[config.mk]
export PLATFORM = asap7
export DESIGN_NAME = bcd_score_counter_flat
export DESIGN_NICKNAME = d
export VERILOG_FILES = /design/src/rtl/bcd_score_counter_if.sv /design/src/rtl/bcd_score_counter.sv /design/src/flat_wrapper.sv
export SDC_FILE = /design/constraint.sdc
export NUM_CORES = 1
export LEC_CHECK = 0
export BUFFER_PORTS_ARGS = -buffer_cell BUFx2_ASAP7_75t_R
export CORE_MARGIN = 1
export CORE_UTILIZATION = 53
export CORNER = TC
export DETAILED_ROUTE_END_ITERATION = 10
export PLACE_DENSITY = 0.85
export SKIP_CTS_REPAIR_TIMING = 1
export SYNTH_ARGS = -nofsm -noshare
export SYNTH_HDL_FRONTEND = slang
export SYNTH_SLANG_ARGS = --single-unit
[constraint.sdc]
# times in ps, capacitances in fF
create_clock -name clk -period 520 [get_ports clk]
set_input_delay 78 -clock clk [delete_from_list [all_inputs] [get_ports clk]]
set_output_delay 78 -clock clk [all_outputs]
set_load 5 [all_outputs]
[src/rtl/bcd_score_counter_if.sv]
// Score counter bus: clear/add/sub inputs plus score, high-score, flags and HEX.
// master drives clear/add/sub and observes outputs; slave is the counter.
interface bcd_score_counter_if #(
  parameter int DIGITS = 2,
  parameter int INC_W  = 2
);
  logic                  clear;
  logic [INC_W-1:0]      add;
  logic [INC_W-1:0]      sub;
  logic [4*DIGITS-1:0]   score_bcd;
  logic [4*DIGITS-1:0]   high_bcd;
  logic                  new_high;
  logic                  overflow;
  logic                  underflow;
  logic                  maxed;
  logic [7*DIGITS-1:0]   hex;

  modport master (
    output clear, add, sub,
    input  score_bcd, high_bcd, new_high,
    input  overflow, underflow, maxed, hex
  );

  modport slave (
    input  clear, add, sub,
    output score_bcd, high_bcd, new_high,
    output overflow, underflow, maxed, hex
  );
endinterface

[src/rtl/bcd_score_counter.sv]
// N-digit BCD score counter: add/sub per cycle, saturate or wrap, high score, HEX.
// Ports: clk, reset (async high), bus (slave: clear/add/sub in; score/high/flags/hex out).
module bcd_score_counter #(
  parameter int DIGITS   = 2,
  parameter int INC_W    = 2,
  parameter int SATURATE = 1,
  parameter int BLANK_LZ = 1
) (
  input  logic                 clk,
  input  logic                 reset,
  bcd_score_counter_if.slave   bus
);

  localparam int SW = 4 * DIGITS;
  localparam int MW = INC_W + 1;
  localparam logic [SW-1:0] MAX_BCD = {DIGITS{4'h9}};

  typedef enum logic {RUN, MAXED} state_t;

  state_t          state_q, state_d;
  logic [SW-1:0]   score_q, score_d;
  logic [SW-1:0]   high_q, high_d;
  logic            nh_q, nh_d;
  logic            ov_q, ov_d;
  logic            un_q, un_d;

  logic [INC_W-1:0] add_eff;
  logic [MW-1:0]    mag;
  logic             neg;
  logic [4:0]       m5;
  logic [3:0]       ones;
  logic             tens;
  logic [SW-1:0]    sum_v;
  logic             cy;
  logic             cy_out;
  logic [4:0]       t;
  logic [3:0]       op;

  // Net increment as sign + magnitude, magnitude split into two BCD digits.
  always_comb begin
    add_eff = (state_q == MAXED) ? '0 : bus.add;
    neg     = 1'b0;
    mag     = MW'(add_eff) - MW'(bus.sub);
    if (add_eff < bus.sub) begin
      neg = 1'b1;
      mag = MW'(bus.sub) - MW'(add_eff);
    end
    m5   = 5'(mag);
    tens = (m5 >= 5'd10);
    ones = tens ? 4'(m5 - 5'd10) : 4'(m5);
  end

  // Digit-wise ripple; cy is carry when adding, borrow when subtracting.
  always_comb begin
    sum_v = '0;
    cy    = 1'b0;
    t     = '0;
    op    = '0;
    for (int k = 0; k < DIGITS; k++) begin
      op = (k == 0) ? ones : ((k == 1) ? {3'b000, tens} : 4'd0);
      if (!neg) begin
        t  = {1'b0, score_q[4*k+:4]} + {1'b0, op} + {4'b0, cy};
        cy = (t > 5'd9);
        if (cy) t = t - 5'd10;
      end else begin
        t  = {1'b0, score_q[4*k+:4]} + 5'd10 - {1'b0, op} - {4'b0, cy};
        cy = (t < 5'd10);
        if (!cy) t = t - 5'd10;
      end
      sum_v[4*k+:4] = t[3:0];
    end
    // A single-digit counter has no slot for the tens digit of the step.
    cy_out = cy | ((DIGITS == 1) & tens);
  end

  always_comb begin
    score_d = sum_v;
    ov_d    = 1'b0;
    un_d    = 1'b0;
    if (bus.clear) begin
      score_d = '0;
    end else if (cy_out && neg) begin
      score_d = '0;
      un_d    = 1'b1;
    end else if (cy_out) begin
      ov_d = 1'b1;
      if (SATURATE != 0) score_d = MAX_BCD;
    end
    // Valid BCD orders the same as plain unsigned compare.
    nh_d   = (score_q > high_q);
    high_d = nh_d ? score_q : high_q;
  end

  always_comb begin
    state_d = state_q;
    unique case (state_q)
      RUN:
        if (SATURATE != 0 && score_d == MAX_BCD)
          state_d = MAXED;
      MAXED:
        if (bus.sub != '0 || bus.clear)
          state_d = RUN;
      default: state_d = RUN;
    endcase
  end

  always_ff @(posedge clk or posedge reset) begin
    if (reset) begin
      state_q <= RUN;
      score_q <= '0;
      high_q  <= '0;
      nh_q    <= 1'b0;
      ov_q    <= 1'b0;
      un_q    <= 1'b0;
    end else begin
      state_q <= state_d;
      score_q <= score_d;
      high_q  <= high_d;
      nh_q    <= nh_d;
      ov_q    <= ov_d;
      un_q    <= un_d;
    end
  end

  function automatic logic [6:0] seg7(input logic [3:0] d);
    unique case (d)
      4'd0:    seg7 = 7'h40;
      4'd1:    seg7 = 7'h79;
      4'd2:    seg7 = 7'h24;
      4'd3:    seg7 = 7'h30;
      4'd4:    seg7 = 7'h19;
      4'd5:    seg7 = 7'h12;
      4'd6:    seg7 = 7'h02;
      4'd7:    seg7 = 7'h78;
      4'd8:    seg7 = 7'h00;
      4'd9:    seg7 = 7'h10;
      default: seg7 = 7'h7f;
    endcase
  endfunction

  logic [7*DIGITS-1:0] hex_v;
  logic                nz;
  logic [6:0]          seg;

  // Walk from the top digit down; blank until a nonzero digit is seen.
  always_comb begin
    hex_v = '1;
    nz    = 1'b0;
    seg   = 7'h7f;
    for (int k = DIGITS - 1; k >= 0; k--) begin
      nz  = nz | (score_q[4*k+:4] != 4'd0);
      seg = seg7(score_q[4*k+:4]);
      if (BLANK_LZ != 0 && k != 0 && !nz) seg = 7'h7f;
      hex_v[7*k+:7] = seg;
    end
  end

  assign bus.score_bcd = score_q;
  assign bus.high_bcd  = high_q;
  assign bus.new_high  = nh_q;
  assign bus.overflow  = ov_q;
  assign bus.underflow = un_q;
  assign bus.maxed     = (state_q == MAXED);
  assign bus.hex       = hex_v;

endmodule
[src/flat_wrapper.sv]
// flat-port wrapper written by rule: the top's interface ports become plain ports
module bcd_score_counter_flat 
#(
  parameter int DIGITS   = 2,
  parameter int INC_W    = 2,
  parameter int SATURATE = 1,
  parameter int BLANK_LZ = 1
)
  (clk, reset, bus_clear, bus_add, bus_sub, bus_score_bcd, bus_high_bcd, bus_new_high, bus_overflow, bus_underflow, bus_maxed, bus_hex);
  bcd_score_counter_if #(.DIGITS(DIGITS), .INC_W(INC_W)) bus_i ();
  input  logic clk;
  input  logic reset;
  input wire logic [$bits(bus_i.clear)-1:0] bus_clear;
  input wire logic [$bits(bus_i.add)-1:0] bus_add;
  input wire logic [$bits(bus_i.sub)-1:0] bus_sub;
  output wire logic [$bits(bus_i.score_bcd)-1:0] bus_score_bcd;
  output wire logic [$bits(bus_i.high_bcd)-1:0] bus_high_bcd;
  output wire logic [$bits(bus_i.new_high)-1:0] bus_new_high;
  output wire logic [$bits(bus_i.overflow)-1:0] bus_overflow;
  output wire logic [$bits(bus_i.underflow)-1:0] bus_underflow;
  output wire logic [$bits(bus_i.maxed)-1:0] bus_maxed;
  output wire logic [$bits(bus_i.hex)-1:0] bus_hex;
  assign bus_i.clear = bus_clear;
  assign bus_i.add = bus_add;
  assign bus_i.sub = bus_sub;
  assign bus_score_bcd = bus_i.score_bcd;
  assign bus_high_bcd = bus_i.high_bcd;
  assign bus_new_high = bus_i.new_high;
  assign bus_overflow = bus_i.overflow;
  assign bus_underflow = bus_i.underflow;
  assign bus_maxed = bus_i.maxed;
  assign bus_hex = bus_i.hex;
  bcd_score_counter #(.DIGITS(DIGITS), .INC_W(INC_W), .SATURATE(SATURATE), .BLANK_LZ(BLANK_LZ)) u_core (.clk(clk), .reset(reset), .bus(bus_i));
endmodule
==> summary.txt, run 1 <==
STATUS
-------------------------------------------------------------------------------------------------
Run status                                                                           finished clean

FLOORPLAN
-------------------------------------------------------------------------------------------------
Core area                                                                              63.00 um^2
Die Outline Area                                                                       102.1 um^2
Die Span Y                                                                               10.11 um
Std-Cell Rows                                                                                  29
Starting density of the core                                                               55.27%
Die Wd                                                                                   10.11 um
I/O Pins                                                                                       41

DRT
-------------------------------------------------------------------------------------------------
Total detailed-routing wirelength                                                          716 um
Vias                                                                                        2,841
Post-route ant nets                                                                             0
Routed len/inst                                                                          1.794 um
Residual DRC count                                                                              0
First-pass detailed-route iteration total                                                       3
Number of vias per cell                                                                     7.120
Initial DRC Count                                                                              50

PLACE
-------------------------------------------------------------------------------------------------
HPWL after detailed placement                                                            544.2 um
Pre-CTS setup slack                                                                      15.65 ps
Post-Place Cell Area                                                                   39.53 um^2
Port bufs                                                                                      40
Gpl congestion                                                                             0.5445

STA
-------------------------------------------------------------------------------------------------
Tightest Pin Transition                                                                  169.8 ps
Period minus WS final                                                                    491.8 ps
Count of final setup violators                                                                  0
Worst slew slack as a fraction of its limit                                                46.94%
Post-Route Hold Slack                                                                    45.34 ps
Final sum of negative setup slack                                                            0 ps
Final critical-path share of the clock period                                              94.57%
RSZ-0062 raised after global routing                                                           no
Final Hold Vio Count                                                                            0
Max frequency                                                                           2.033 GHz
Skew final                                                                               5.076 ps
Final setup margin                                                                       28.22 ps
Final number of max-transition violations                                                       0

FINAL LAYOUT
-------------------------------------------------------------------------------------------------
Most common library cell in the layout ignoring fill and taps                        BUFx2_ASAP7_75t_R
Fill cell instance count of the final layout                                                  370
Fraction of layout instances using a drive strength above 1                                42.82%
Final cell area excluding filler cells                                                 39.82 um^2
Area overhead of the layout relative to synthesis                                          14.36%
Number of inserted diodes                                                                       0
Highest-count cells in the layout ignoring fill and taps                             43 x BUFx2_ASAP7_75t_R, 38 x AND2x2_ASAP7_75t_R, 30 x INVx1_ASAP7_75t_R
Final Net Count                                                                               351

SYNTH
-------------------------------------------------------------------------------------------------
Post-synthesis area per instance                                                      0.1209 um^2
Main area contributors after synthesis                                               DFFASRHQNx1_ASAP7_75t_R 22%, AND2x2_ASAP7_75t_R 9.5%, AO21x1_ASAP7_75t_R 6.5%
Top_reg_cell synth                                                                   DFFASRHQNx1_ASAP7_75t_R
Portion of the post-synthesis area used by sequential elements                             21.78%
Number of distinct library cell variants in the gate-level netlist after synthesis             40
Area leader, netlist                                                                 DFFASRHQNx1_ASAP7_75t_R
Post-synthesis async set-or-reset flop share                                               100.0%
Total number of yosys warnings                                                                  1
Share of Yosys cell area claimed by the top area cell type                                 21.78%
Synthesized instance count                                                                    288
Number of synthesized register bits                                                            20
Cell area after synthesis                                                              34.82 um^2

HOLD PATH
-------------------------------------------------------------------------------------------------
Hold Path Origin                                                                        bus_clear
Min-Delay Endpoint                                                                   u_core.bus.score_bcd[3]
Worst hold path class                                                                input port to register
Hold Path Stages                                                                                2

CRITICAL PATH
-------------------------------------------------------------------------------------------------
Flop-to-flop setup slack                                                                    28 ps
Kind of cell adding the most delay to the critical path                              simple AND/OR/NAND/NOR gates
Buffering stage count on the worst path with inverters included                                 0
Max Fanout on Critical Path                                                                     5
Critical Path Most Common Cell                                                       OA21x2_ASAP7_75t_R
Critical setup path kind                                                             register to register
Maximum cell stage delay along the critical path                                            83 ps
WP depth                                                                                       13
Critical register-to-register path startpoint                                        u_core.bus.maxed
Cell chain of the critical path                                                      NAND2x2, XNOR2x2, AND2x2, FAx1, OA21x2, OA21x2, OA21x2, NOR3x1, OR2x2, AO21x1, OR4x1, AND4x1, AO31x2
Category of the worst setup path launch point                                            register
Critical Path RT                                                                           555 ps
Reg-to-Reg End                                                                       u_core.bus.maxed
Number of cell instances on the worst register-to-register path                                13
Type of element capturing the critical path                                              register
Cell with the largest stage delay on the worst path                                  DFFASRHQNx1_ASAP7_75t_R
Worst path arrival time                                                                    527 ps

CLOCK NETWORK
-------------------------------------------------------------------------------------------------
Clock tree sinks                                                                               20
Clock-pin slew of the registers on the worst-case setup and hold paths                      39 ps
Number of clock buffers inserted by TritonCTS                                                   3
Maximum number of buffers from clock root to sink                                               2
Later-pin clock latency in the skew report                                                  48 ps
Deepest level of the CTS H-tree                                                                 1
CTS tree                                                                                     done
Root cell of the clock tree                                                          BUFx2_ASAP7_75t_R

PWR
-------------------------------------------------------------------------------------------------
Portion of total power attributed to combinational logic                                    82.8%
Power per cell area                                                                  13,100 mW/mm^2
Relative contribution of the clock network to total power                                    4.2%
Switching power of the nets                                                             0.2733 mW
Seq pwr share                                                                               13.0%
Switching share of power                                                                   52.42%
Static leakage                                                                           30.66 nW
Worst-case vdd ir drop                                                                   2.879 mV
Design internal power                                                                   0.2481 mW

GRT
-------------------------------------------------------------------------------------------------
Largest net degree at the start of global routing                                              27
Overall overflow remaining after global route                                                   0
Wire length of the first global-routing pass                                             1.190 mm
Number of global-route vias before repair                                                   2,606
Gr usage total                                                                             8.817%

FLOW RUN
-------------------------------------------------------------------------------------------------
Max_cap viols                                                                                   0

## power groups by stage
| stage | Combinational (mW) | Clock, mW | Sequential (mW) |
|---|---|---|---|
| 4_1_cts | 0.430 | 0.0220 | 0.0677 |
| 6_report | 0.432 | 0.0218 | 0.0679 |
| 3_5_place_dp | 0.430 | 0 | 0.0686 |
| 2_1_floorplan | 0.379 | 0 | 0.0566 |
| 5_1_grt | 0.449 | 0.0235 | 0.0689 |
| 3_3_place_gp | 0.425 | 0 | 0.0687 |
## registers in the layout, indices dropped and copies added, names as in the netlist
name,count
u_core.bus.maxed,1
u_core.bus.score_bcd,8
u_core.bus.underflow,1
u_core.bus.new_high,1
u_core.bus.overflow,1
u_core.bus.high_bcd,8
## synth_stat cells, types with 6 or more instances
cell type and n:
AOI21x1_ASAP7_75t_R 6, AOI211x1_ASAP7_75t_R 6, OR3x1_ASAP7_75t_R 8, NOR2x1_ASAP7_75t_R 12, NAND2x1_ASAP7_75t_R 16, AO21x1_ASAP7_75t_R 26, XNOR2x2_ASAP7_75t_R 7, DFFASRHQNx1_ASAP7_75t_R 20
AOI221x1_ASAP7_75t_R 6, OA211x2_ASAP7_75t_R 12, OR4x1_ASAP7_75t_R 6, AND3x1_ASAP7_75t_R 12, OA21x2_ASAP7_75t_R 15, INVx1_ASAP7_75t_R 30, AND2x2_ASAP7_75t_R 38, BUFx2_ASAP7_75t_R 18
## area by class of cell
cell class / instances / area [um^2] / area share [%]
Inverter: 31 / 1.371 / 3.442
Clock inverter: 1 / 0.07290 / 0.1831
Sequential cell: 20 / 7.582 / 19.04
Timing Repair Buffer: 51 / 3.878 / 9.740
Tap cell: 58 / 1.691 / 4.248
Clock buffer: 3 / 0.2187 / 0.5492
Tie cell: 20 / 0.8748 / 2.197
Multi-Input combinational cell: 215 / 24.13 / 60.60
## through the flow
stage | power, mW | cells | utilization (%)
2_1_floorplan | 0.4353 | 307 | -
3_3_place_gp | 0.4935 | 395 | 62.74
3_5_place_dp | 0.4986 | 395 | 62.74
4_1_cts | 0.5201 | 399 | 63.20
5_1_grt | 0.5415 | 399 | 63.20
6_report | 0.5215 | 399 | 63.20
## kinds of logic (layout without fill, tap and decap cells)
kind of cell	after synthesis	after routing	share of synthesized area, %
AOI/OAI and AO/OA	95	95	34.25
xor gates and xnor gates	8	8	3.685
adders and majority gates	5	5	2.303
buffers and inverters	52	86	8.794
DFF	20	20	21.78
other	1	20	0.1256
and+or+nand+nor	107	107	29.06
## worst max path at each step
stage | endpoint | from
final | u_core.bus.maxed | u_core.bus.maxed
after global routing | u_core.bus.maxed | u_core.bus.maxed
after CTS | u_core.bus.maxed | u_core.bus.maxed
after detailed placement | u_core.bus.maxed | bus_sub[0]
after global placement | u_core.bus.maxed | bus_sub[0]
after floorplan | u_core.bus.maxed | u_core.bus.maxed
## routing by layer
metal	GRT usage [%]	wire length, um	vias up
M1	-	-	1093
M5	2.029	14	0
M2	20.30	264	1554
M3	18.14	359	181
M4	2.230	77	13
M6	0	0	0
M7	0	0	-
No activity file was read; power rests on OpenSTA's default activity.
==> inputs of run 2 (changes only) <==
--- a/config.mk
+++ b/config.mk
@@ -7,11 +7,13 @@
 export LEC_CHECK = 0
 export BUFFER_PORTS_ARGS = -buffer_cell BUFx2_ASAP7_75t_R
 export CORE_MARGIN = 1
-export CORE_UTILIZATION = 53
+export CORE_UTILIZATION = 54
 export CORNER = TC
+export CTS_BUF_LIST = BUFx8_ASAP7_75t_R
 export DETAILED_ROUTE_END_ITERATION = 10
-export PLACE_DENSITY = 0.85
+export PLACE_DENSITY = 0.89
 export SKIP_CTS_REPAIR_TIMING = 1
+export SKIP_LAST_GASP = 1
 export SYNTH_ARGS = -nofsm -noshare
 export SYNTH_HDL_FRONTEND = slang
 export SYNTH_SLANG_ARGS = --single-unit
==> run 2 against run 1 <==
  * Design area grew 1.2%
  * Hold slack improved by 10 ps
  * Die area decreased by 1.5%
  * Cell count increased by 0.50%
  * Non-clock buffer count rose by 2
  * Setup slack worse by 0.38 ps
  * Core utilization grew 1.2 points
  * Sequential power fell by 2%
  * Via count rose by 2.0%
  * Critical endpoint unchanged
  * Largest power group unchanged
  * Highest routed layer unchanged
==> summary.txt, run 2 (same netlist as run 1, synthesis figures left out) <==
CRITICAL PATH
-------------------------------------------------------------------------------------
Cell with the largest stage delay on the worst path                      DFFASRHQNx1_ASAP7_75t_R
Cell chain of the critical path                                          BUFx3, NAND2x1, OA22x2, AND2x2, OAI22x1, FAx1, XNOR2x2, XNOR2x2, AO31x2, AND4x1, OR4x1, AND4x1, AO31x2
Critical register-to-register path startpoint                            u_core.bus.maxed
Category of the worst setup path launch point                                register
Worst path arrival time                                                        523 ps
Flop-to-flop setup slack                                                        28 ps
Type of element capturing the critical path                                  register
Critical setup path kind                                                 register to register
Number of cell instances on the worst register-to-register path                    13
Max Fanout on Critical Path                                                        11
Maximum cell stage delay along the critical path                                79 ps
Reg-to-Reg End                                                           u_core.bus.maxed
Critical Path RT                                                               550 ps

FINAL LAYOUT
-------------------------------------------------------------------------------------
Highest-count cells in the layout ignoring fill and taps                 40 x BUFx2_ASAP7_75t_R, 38 x AND2x2_ASAP7_75t_R, 30 x INVx1_ASAP7_75t_R
Total area of sequential cells                                             7.582 um^2
Fill cell instance count of the final layout                                      375
Fraction of layout instances using a drive strength above 1                    43.15%
Final cell area excluding filler cells                                     40.30 um^2
Number of inserted diodes                                                           0
Combined area of the multi-input logic cells                               24.13 um^2
Most common library cell in the layout ignoring fill and taps            BUFx2_ASAP7_75t_R
Area overhead of the layout relative to synthesis                              15.75%
Final Net Count                                                                   353

CLOCK NETWORK
-------------------------------------------------------------------------------------
CTS tree                                                                         done
Deepest level of the CTS H-tree                                                     1
Clock tree sinks                                                                   20
Number of clock buffers inserted by TritonCTS                                       3
Root cell of the clock tree                                              BUFx8_ASAP7_75t_R
Later-pin clock latency in the skew report                                      45 ps
Maximum number of buffers from clock root to sink                                   2
Clock-pin slew of the registers on the worst-case setup and hold paths          16 ps

GRT
-------------------------------------------------------------------------------------
Largest net degree at the start of global routing                                  27
Number of global-route vias before repair                                       2,671
Wire length of the first global-routing pass                                 1.184 mm
Gr usage total                                                                 8.914%
Overall overflow remaining after global route                                       0

PLACE
-------------------------------------------------------------------------------------
Port bufs                                                                          40
HPWL after detailed placement                                                547.6 um
Post-Place Cell Area                                                       39.70 um^2
Gpl congestion                                                                 0.5481

DRT
-------------------------------------------------------------------------------------
Routed length on M2                                                            255 um
Uppermost routed layer                                                             M5
First-pass detailed-route iteration total                                           4
Vias                                                                            2,899
M4 Wirelength                                                                   83 um
Post-route ant nets                                                                 0
Residual DRC count                                                                  0
Total length of routed M3 wires                                                360 um
Initial DRC Count                                                                  52
Number of vias per cell                                                         7.229
Routed len/inst                                                              1.791 um
Total detailed-routing wirelength                                              718 um

STA
-------------------------------------------------------------------------------------
Final Hold Vio Count                                                                0
Worst slew slack as a fraction of its limit                                    44.52%
Period minus WS final                                                        492.2 ps
Count of final setup violators                                                      0
Final critical-path share of the clock period                                  94.65%
Tightest Pin Transition                                                      177.6 ps
Post-Route Hold Slack                                                        55.42 ps
Final number of max-transition violations                                           0
Max frequency                                                               2.032 GHz
Skew final                                                                   1.923 ps
RSZ-0062 raised after global routing                                               no

HOLD PATH
-------------------------------------------------------------------------------------
Min-Delay Endpoint                                                       u_core.bus.score_bcd[3]
Hold Path Origin                                                            bus_clear
Hold Path Stages                                                                    2
Worst hold path class                                                    input port to register

FLOW RUN
-------------------------------------------------------------------------------------
Max_cap viols                                                                       0

PWR
-------------------------------------------------------------------------------------
Static leakage                                                               31.52 nW
Worst-case vdd ir drop                                                       3.375 mV
Power per cell area                                                      13,320 mW/mm^2
Overall power consumption                                                   0.5366 mW

FLOORPLAN
-------------------------------------------------------------------------------------
Std-Cell Rows                                                                      29
Starting density of the core                                                   55.64%
Core area                                                                  62.58 um^2
Die Wd                                                                       10.03 um
Die Span Y                                                                   10.03 um
Die Outline Area                                                           100.6 um^2
I/O Pins                                                                           41

STATUS
-------------------------------------------------------------------------------------
Run status                                                               finished clean

==> run 2: worst max path at each step <==
stage	start	end	slack [ps]	depth (start not counted)
2_1_floorplan	u_core.bus.maxed	u_core.bus.maxed	-14	13
3_3_place_gp	bus_sub[0]	u_core.bus.maxed	25	14
3_5_place_dp	bus_sub[0]	u_core.bus.maxed	16	14
4_1_cts	u_core.bus.maxed	u_core.bus.maxed	32	13
5_1_grt	u_core.bus.maxed	u_core.bus.maxed	16	13
6_report	u_core.bus.maxed	u_core.bus.maxed	28	13
==> run 2: layer usage <==
layer | vias up | GRT usage (%)
M3 | 219 | 18.82
M7 | - | 0
M6 | 0 | 0
M5 | 0 | 2.596
M1 | 1097 | -
M4 | 16 | 2.286
M2 | 1567 | 19.41
==> run 2: power breakdown <==
| part | total, mW | internal, mW | leakage (nW) | switching (mW) |
|---|---|---|---|---|
| clock network | 0.0363 | 0.0204 | 0.793 | 0.0159 |
| registers | 0.0668 | 0.0495 | 3.04 | 0.0173 |
| logic | 0.433 | 0.193 | 27.7 | 0.241 |
==> run 2: final cells by class <==
type / instances / share of cell area (%)
inverters: 31 / 3.401
well taps: 58 / 4.197
tie cells: 20 / 2.171
multi-input cells: 215 / 59.88
flip-flops and latches: 20 / 18.81
clock inverters: 1 / 0.1809
repair buffers: 53 / 10.06
clock buffers: 3 / 1.302
==> run 2: stage by stage <==
| stage | std cells | worst slack, ps | TNS [ps] | util [%] |
|---|---|---|---|---|
| after floorplan | 307 | -13.93 | -13.93 | - |
| after global placement | 397 | 25.41 | 0 | 63.44 |
| after detailed placement | 397 | 15.79 | 0 | 63.44 |
| after CTS | 401 | 31.84 | 0 | 64.40 |
| after global routing | 401 | 16.33 | 0 | 64.40 |
| final | 401 | 27.83 | 0 | 64.40 |
==> run 2: worst max-delay path: cells and delay by family, from the launching register on <==
| kind | cells | cell delay, ps |
|---|---|---|
| AO/OA/AOI/OAI | 4 | 117 |
| buffers and inverters | 1 | 35 |
| flip-flops | 1 | 79 |
| XOR/XNOR | 2 | 79 |
| adder cells (fa/ha/maj) | 1 | 26 |
| AND/OR/NAND/NOR | 5 | 138 |
==> inputs of run 3 (changes only) <==
==> constraint.sdc (replaced) <==
# times in ps, capacitances in fF
create_clock -name clk -period 520 [get_ports clk]
set_input_delay 104 -clock clk [delete_from_list [all_inputs] [get_ports clk]]
set_output_delay 104 -clock clk [all_outputs]
set_load 5 [all_outputs]
==> run 3 against run 2 <==
  * Global-route usage about the same
  * Setup slack got worse by 0.051 ps
  * Die area unchanged
  * Critical path depth rose by 1
  * Count of clock-buffer cells in the layout stayed put
  * Combinational power is 7.4% higher
  * Clock power decreased by 1%
  * Critical endpoint unchanged
  * Cell count increased by 4.0%
  * Sequential power is 5.8% lower
  * Hold slack better by 8.7 ps
  * Flip-flop and latch count is the same
  * First-iteration DRC count increased by 12%
==> summary.txt, run 3 (same netlist as run 1, synthesis figures left out) <==
STA
-------------------------------------------------------------------------------------
Max frequency                                                               2.032 GHz
Final number of max-transition violations                                           0
Final sum of negative setup slack                                                0 ps
Count of final setup violators                                                      0
RSZ-0062 raised after global routing                                               no
Final setup margin                                                           27.78 ps
Worst slew slack as a fraction of its limit                                    46.25%
Skew final                                                                   2.051 ps
Period minus WS final                                                        492.2 ps
Final critical-path share of the clock period                                  94.66%
Final Hold Vio Count                                                                0
Tightest Pin Transition                                                      172.0 ps
Post-Route Hold Slack                                                        64.16 ps

CRITICAL PATH
-------------------------------------------------------------------------------------
Critical Path RT                                                               549 ps
Reg-to-Reg End                                                           u_core.bus.maxed
Maximum cell stage delay along the critical path                                76 ps
Number of cell instances on the worst register-to-register path                    14
Cell chain of the critical path                                          BUFx3, NAND2x1, OA22x2, BUFx3, AND2x2, OAI22x1, FAx1, XNOR2x2, XNOR2x2, AO31x2, AO21x1, OR4x1, AND4x1, AO31x2
Flop-to-flop setup slack                                                        28 ps
Worst path arrival time                                                        521 ps
Max Fanout on Critical Path                                                         9
Critical setup path kind                                                 register to register
Kind of cell adding the most delay to the critical path                  compound AO/OA/AOI/OAI gates
Type of element capturing the critical path                                  register
Cell with the largest stage delay on the worst path                      DFFASRHQNx1_ASAP7_75t_R
Buffering stage count on the worst path with inverters included                     2
Critical register-to-register path startpoint                            u_core.bus.maxed
Category of the worst setup path launch point                                register

PLACE
-------------------------------------------------------------------------------------
Cell total after placement                                                        413
Post-Place Cell Area                                                       41.19 um^2
Port bufs                                                                          40
Gpl congestion                                                                 0.5493
Pre-CTS setup slack                                                         -12.53 ps
HPWL after detailed placement                                                551.6 um

DRT
-------------------------------------------------------------------------------------
Vias                                                                            2,877
Post-route ant nets                                                                 0
Initial DRC Count                                                                  58
Total detailed-routing wirelength                                              716 um
First-pass detailed-route iteration total                                           4
Number of vias per cell                                                         6.899
Routed len/inst                                                              1.717 um
Residual DRC count                                                                  0

PWR
-------------------------------------------------------------------------------------
Portion of total power attributed to combinational logic                        82.5%
Worst-case vdd ir drop                                                       2.815 mV
Relative contribution of the clock network to total power                        6.4%
Seq pwr share                                                                   11.2%
Switching share of power                                                       49.50%
Static leakage                                                               33.51 nW
Design internal power                                                       0.2846 mW
Overall power consumption                                                   0.5636 mW
Power per cell area                                                      13,490 mW/mm^2
Switching power of the nets                                                 0.2790 mW

GRT
-------------------------------------------------------------------------------------
Wire length of the first global-routing pass                                 1.197 mm
Largest net degree at the start of global routing                                  27
Gr usage total                                                                 8.886%
Overall overflow remaining after global route                                       0
Number of global-route vias before repair                                       2,714

FINAL LAYOUT
-------------------------------------------------------------------------------------
Most common library cell in the layout ignoring fill and taps            BUFx2_ASAP7_75t_R
Final cell area excluding filler cells                                     41.79 um^2
Count of non-filler cells in the finished layout                                  417
Highest-count cells in the layout ignoring fill and taps                 40 x BUFx2_ASAP7_75t_R, 38 x AND2x2_ASAP7_75t_R, 30 x INVx1_ASAP7_75t_R
Final core utilization                                                         66.78%
Area overhead of the layout relative to synthesis                              20.02%
Final Net Count                                                                   369
Number of inserted diodes                                                           0
Fraction of layout instances using a drive strength above 1                    45.68%

FLOORPLAN
-------------------------------------------------------------------------------------
I/O Pins                                                                           41
Starting density of the core                                                   55.64%
Die Span Y                                                                   10.03 um
Std-Cell Rows                                                                      29
Die Wd                                                                       10.03 um
Core area                                                                  62.58 um^2
Die Outline Area                                                           100.6 um^2

CLOCK NETWORK
-------------------------------------------------------------------------------------
Clock-pin slew of the registers on the worst-case setup and hold paths          15 ps
Maximum number of buffers from clock root to sink                                   2
Later-pin clock latency in the skew report                                      45 ps
Number of clock buffers inserted by TritonCTS                                       3
Clock tree sinks                                                                   20
Deepest level of the CTS H-tree                                                     1
Root cell of the clock tree                                              BUFx8_ASAP7_75t_R
CTS tree                                                                         done

HOLD PATH
-------------------------------------------------------------------------------------
Hold Path Stages                                                                    1
Min-Delay Endpoint                                                       u_core.bus.high_bcd[6]
Hold Path Origin                                                         u_core.bus.high_bcd[6]
Worst hold path class                                                    register to register

STATUS
-------------------------------------------------------------------------------------
Run status                                                               finished clean

FLOW RUN
-------------------------------------------------------------------------------------
Max_cap viols                                                                       0

==> run 3: cell count changes in the layout (fill, tap and decap cells not counted) <==
| cell | before | now |
|---|---|---|
| INVx8_ASAP7_75t_R | 0 | 1 |
| INVx2_ASAP7_75t_R | 1 | 0 |
| BUFx3_ASAP7_75t_R | 13 | 29 |
==> run 3: how the worst max path moves through the flow <==
stage | from | end | slack [ps] | depth (start not counted)
floorplan | bus_sub[0] | u_core.bus.maxed | -21 | 14
global placement | bus_sub[0] | u_core.bus.maxed | -6 | 15
detailed placement | bus_sub[0] | u_core.bus.maxed | -13 | 16
CTS | u_core.bus.maxed | u_core.bus.maxed | 32 | 14
global route | u_core.bus.maxed | u_core.bus.maxed | 18 | 14
finish | u_core.bus.maxed | u_core.bus.maxed | 28 | 14
==> run 3: final cells by class <==
class                      count  area (um^2)
clock buffer                   3       0.5249
clock inverter                 1      0.07290
fill                         359        20.79
inverter                      31        1.458
multi-input combinational    215        24.13
sequential                    20        7.582
tap                           58        1.691
tie                           20       0.8748
timing repair buffer          69        5.453
==> run 3: power by group through the flow <==
| stage | combinational [mW] | clock (mW) | sequential (mW) |
|---|---|---|---|
| 6_report | 0.465 | 0.0359 | 0.0629 |
| 3_3_place_gp | 0.457 | 0 | 0.0636 |
| 2_1_floorplan | 0.379 | 0 | 0.0566 |
| 4_1_cts | 0.464 | 0.0363 | 0.0629 |
| 5_1_grt | 0.483 | 0.0373 | 0.0637 |
| 3_5_place_dp | 0.463 | 0 | 0.0636 |
==> run 3: metal layers <==
layer	track usage [%]	routed length, um	vias to the layer above
M1	-	-	1129
M2	19.84	263	1559
M3	18.92	363	163
M4	2.041	66	26
M5	2.085	22	0
M6	0	0	0
M7	0	0	-
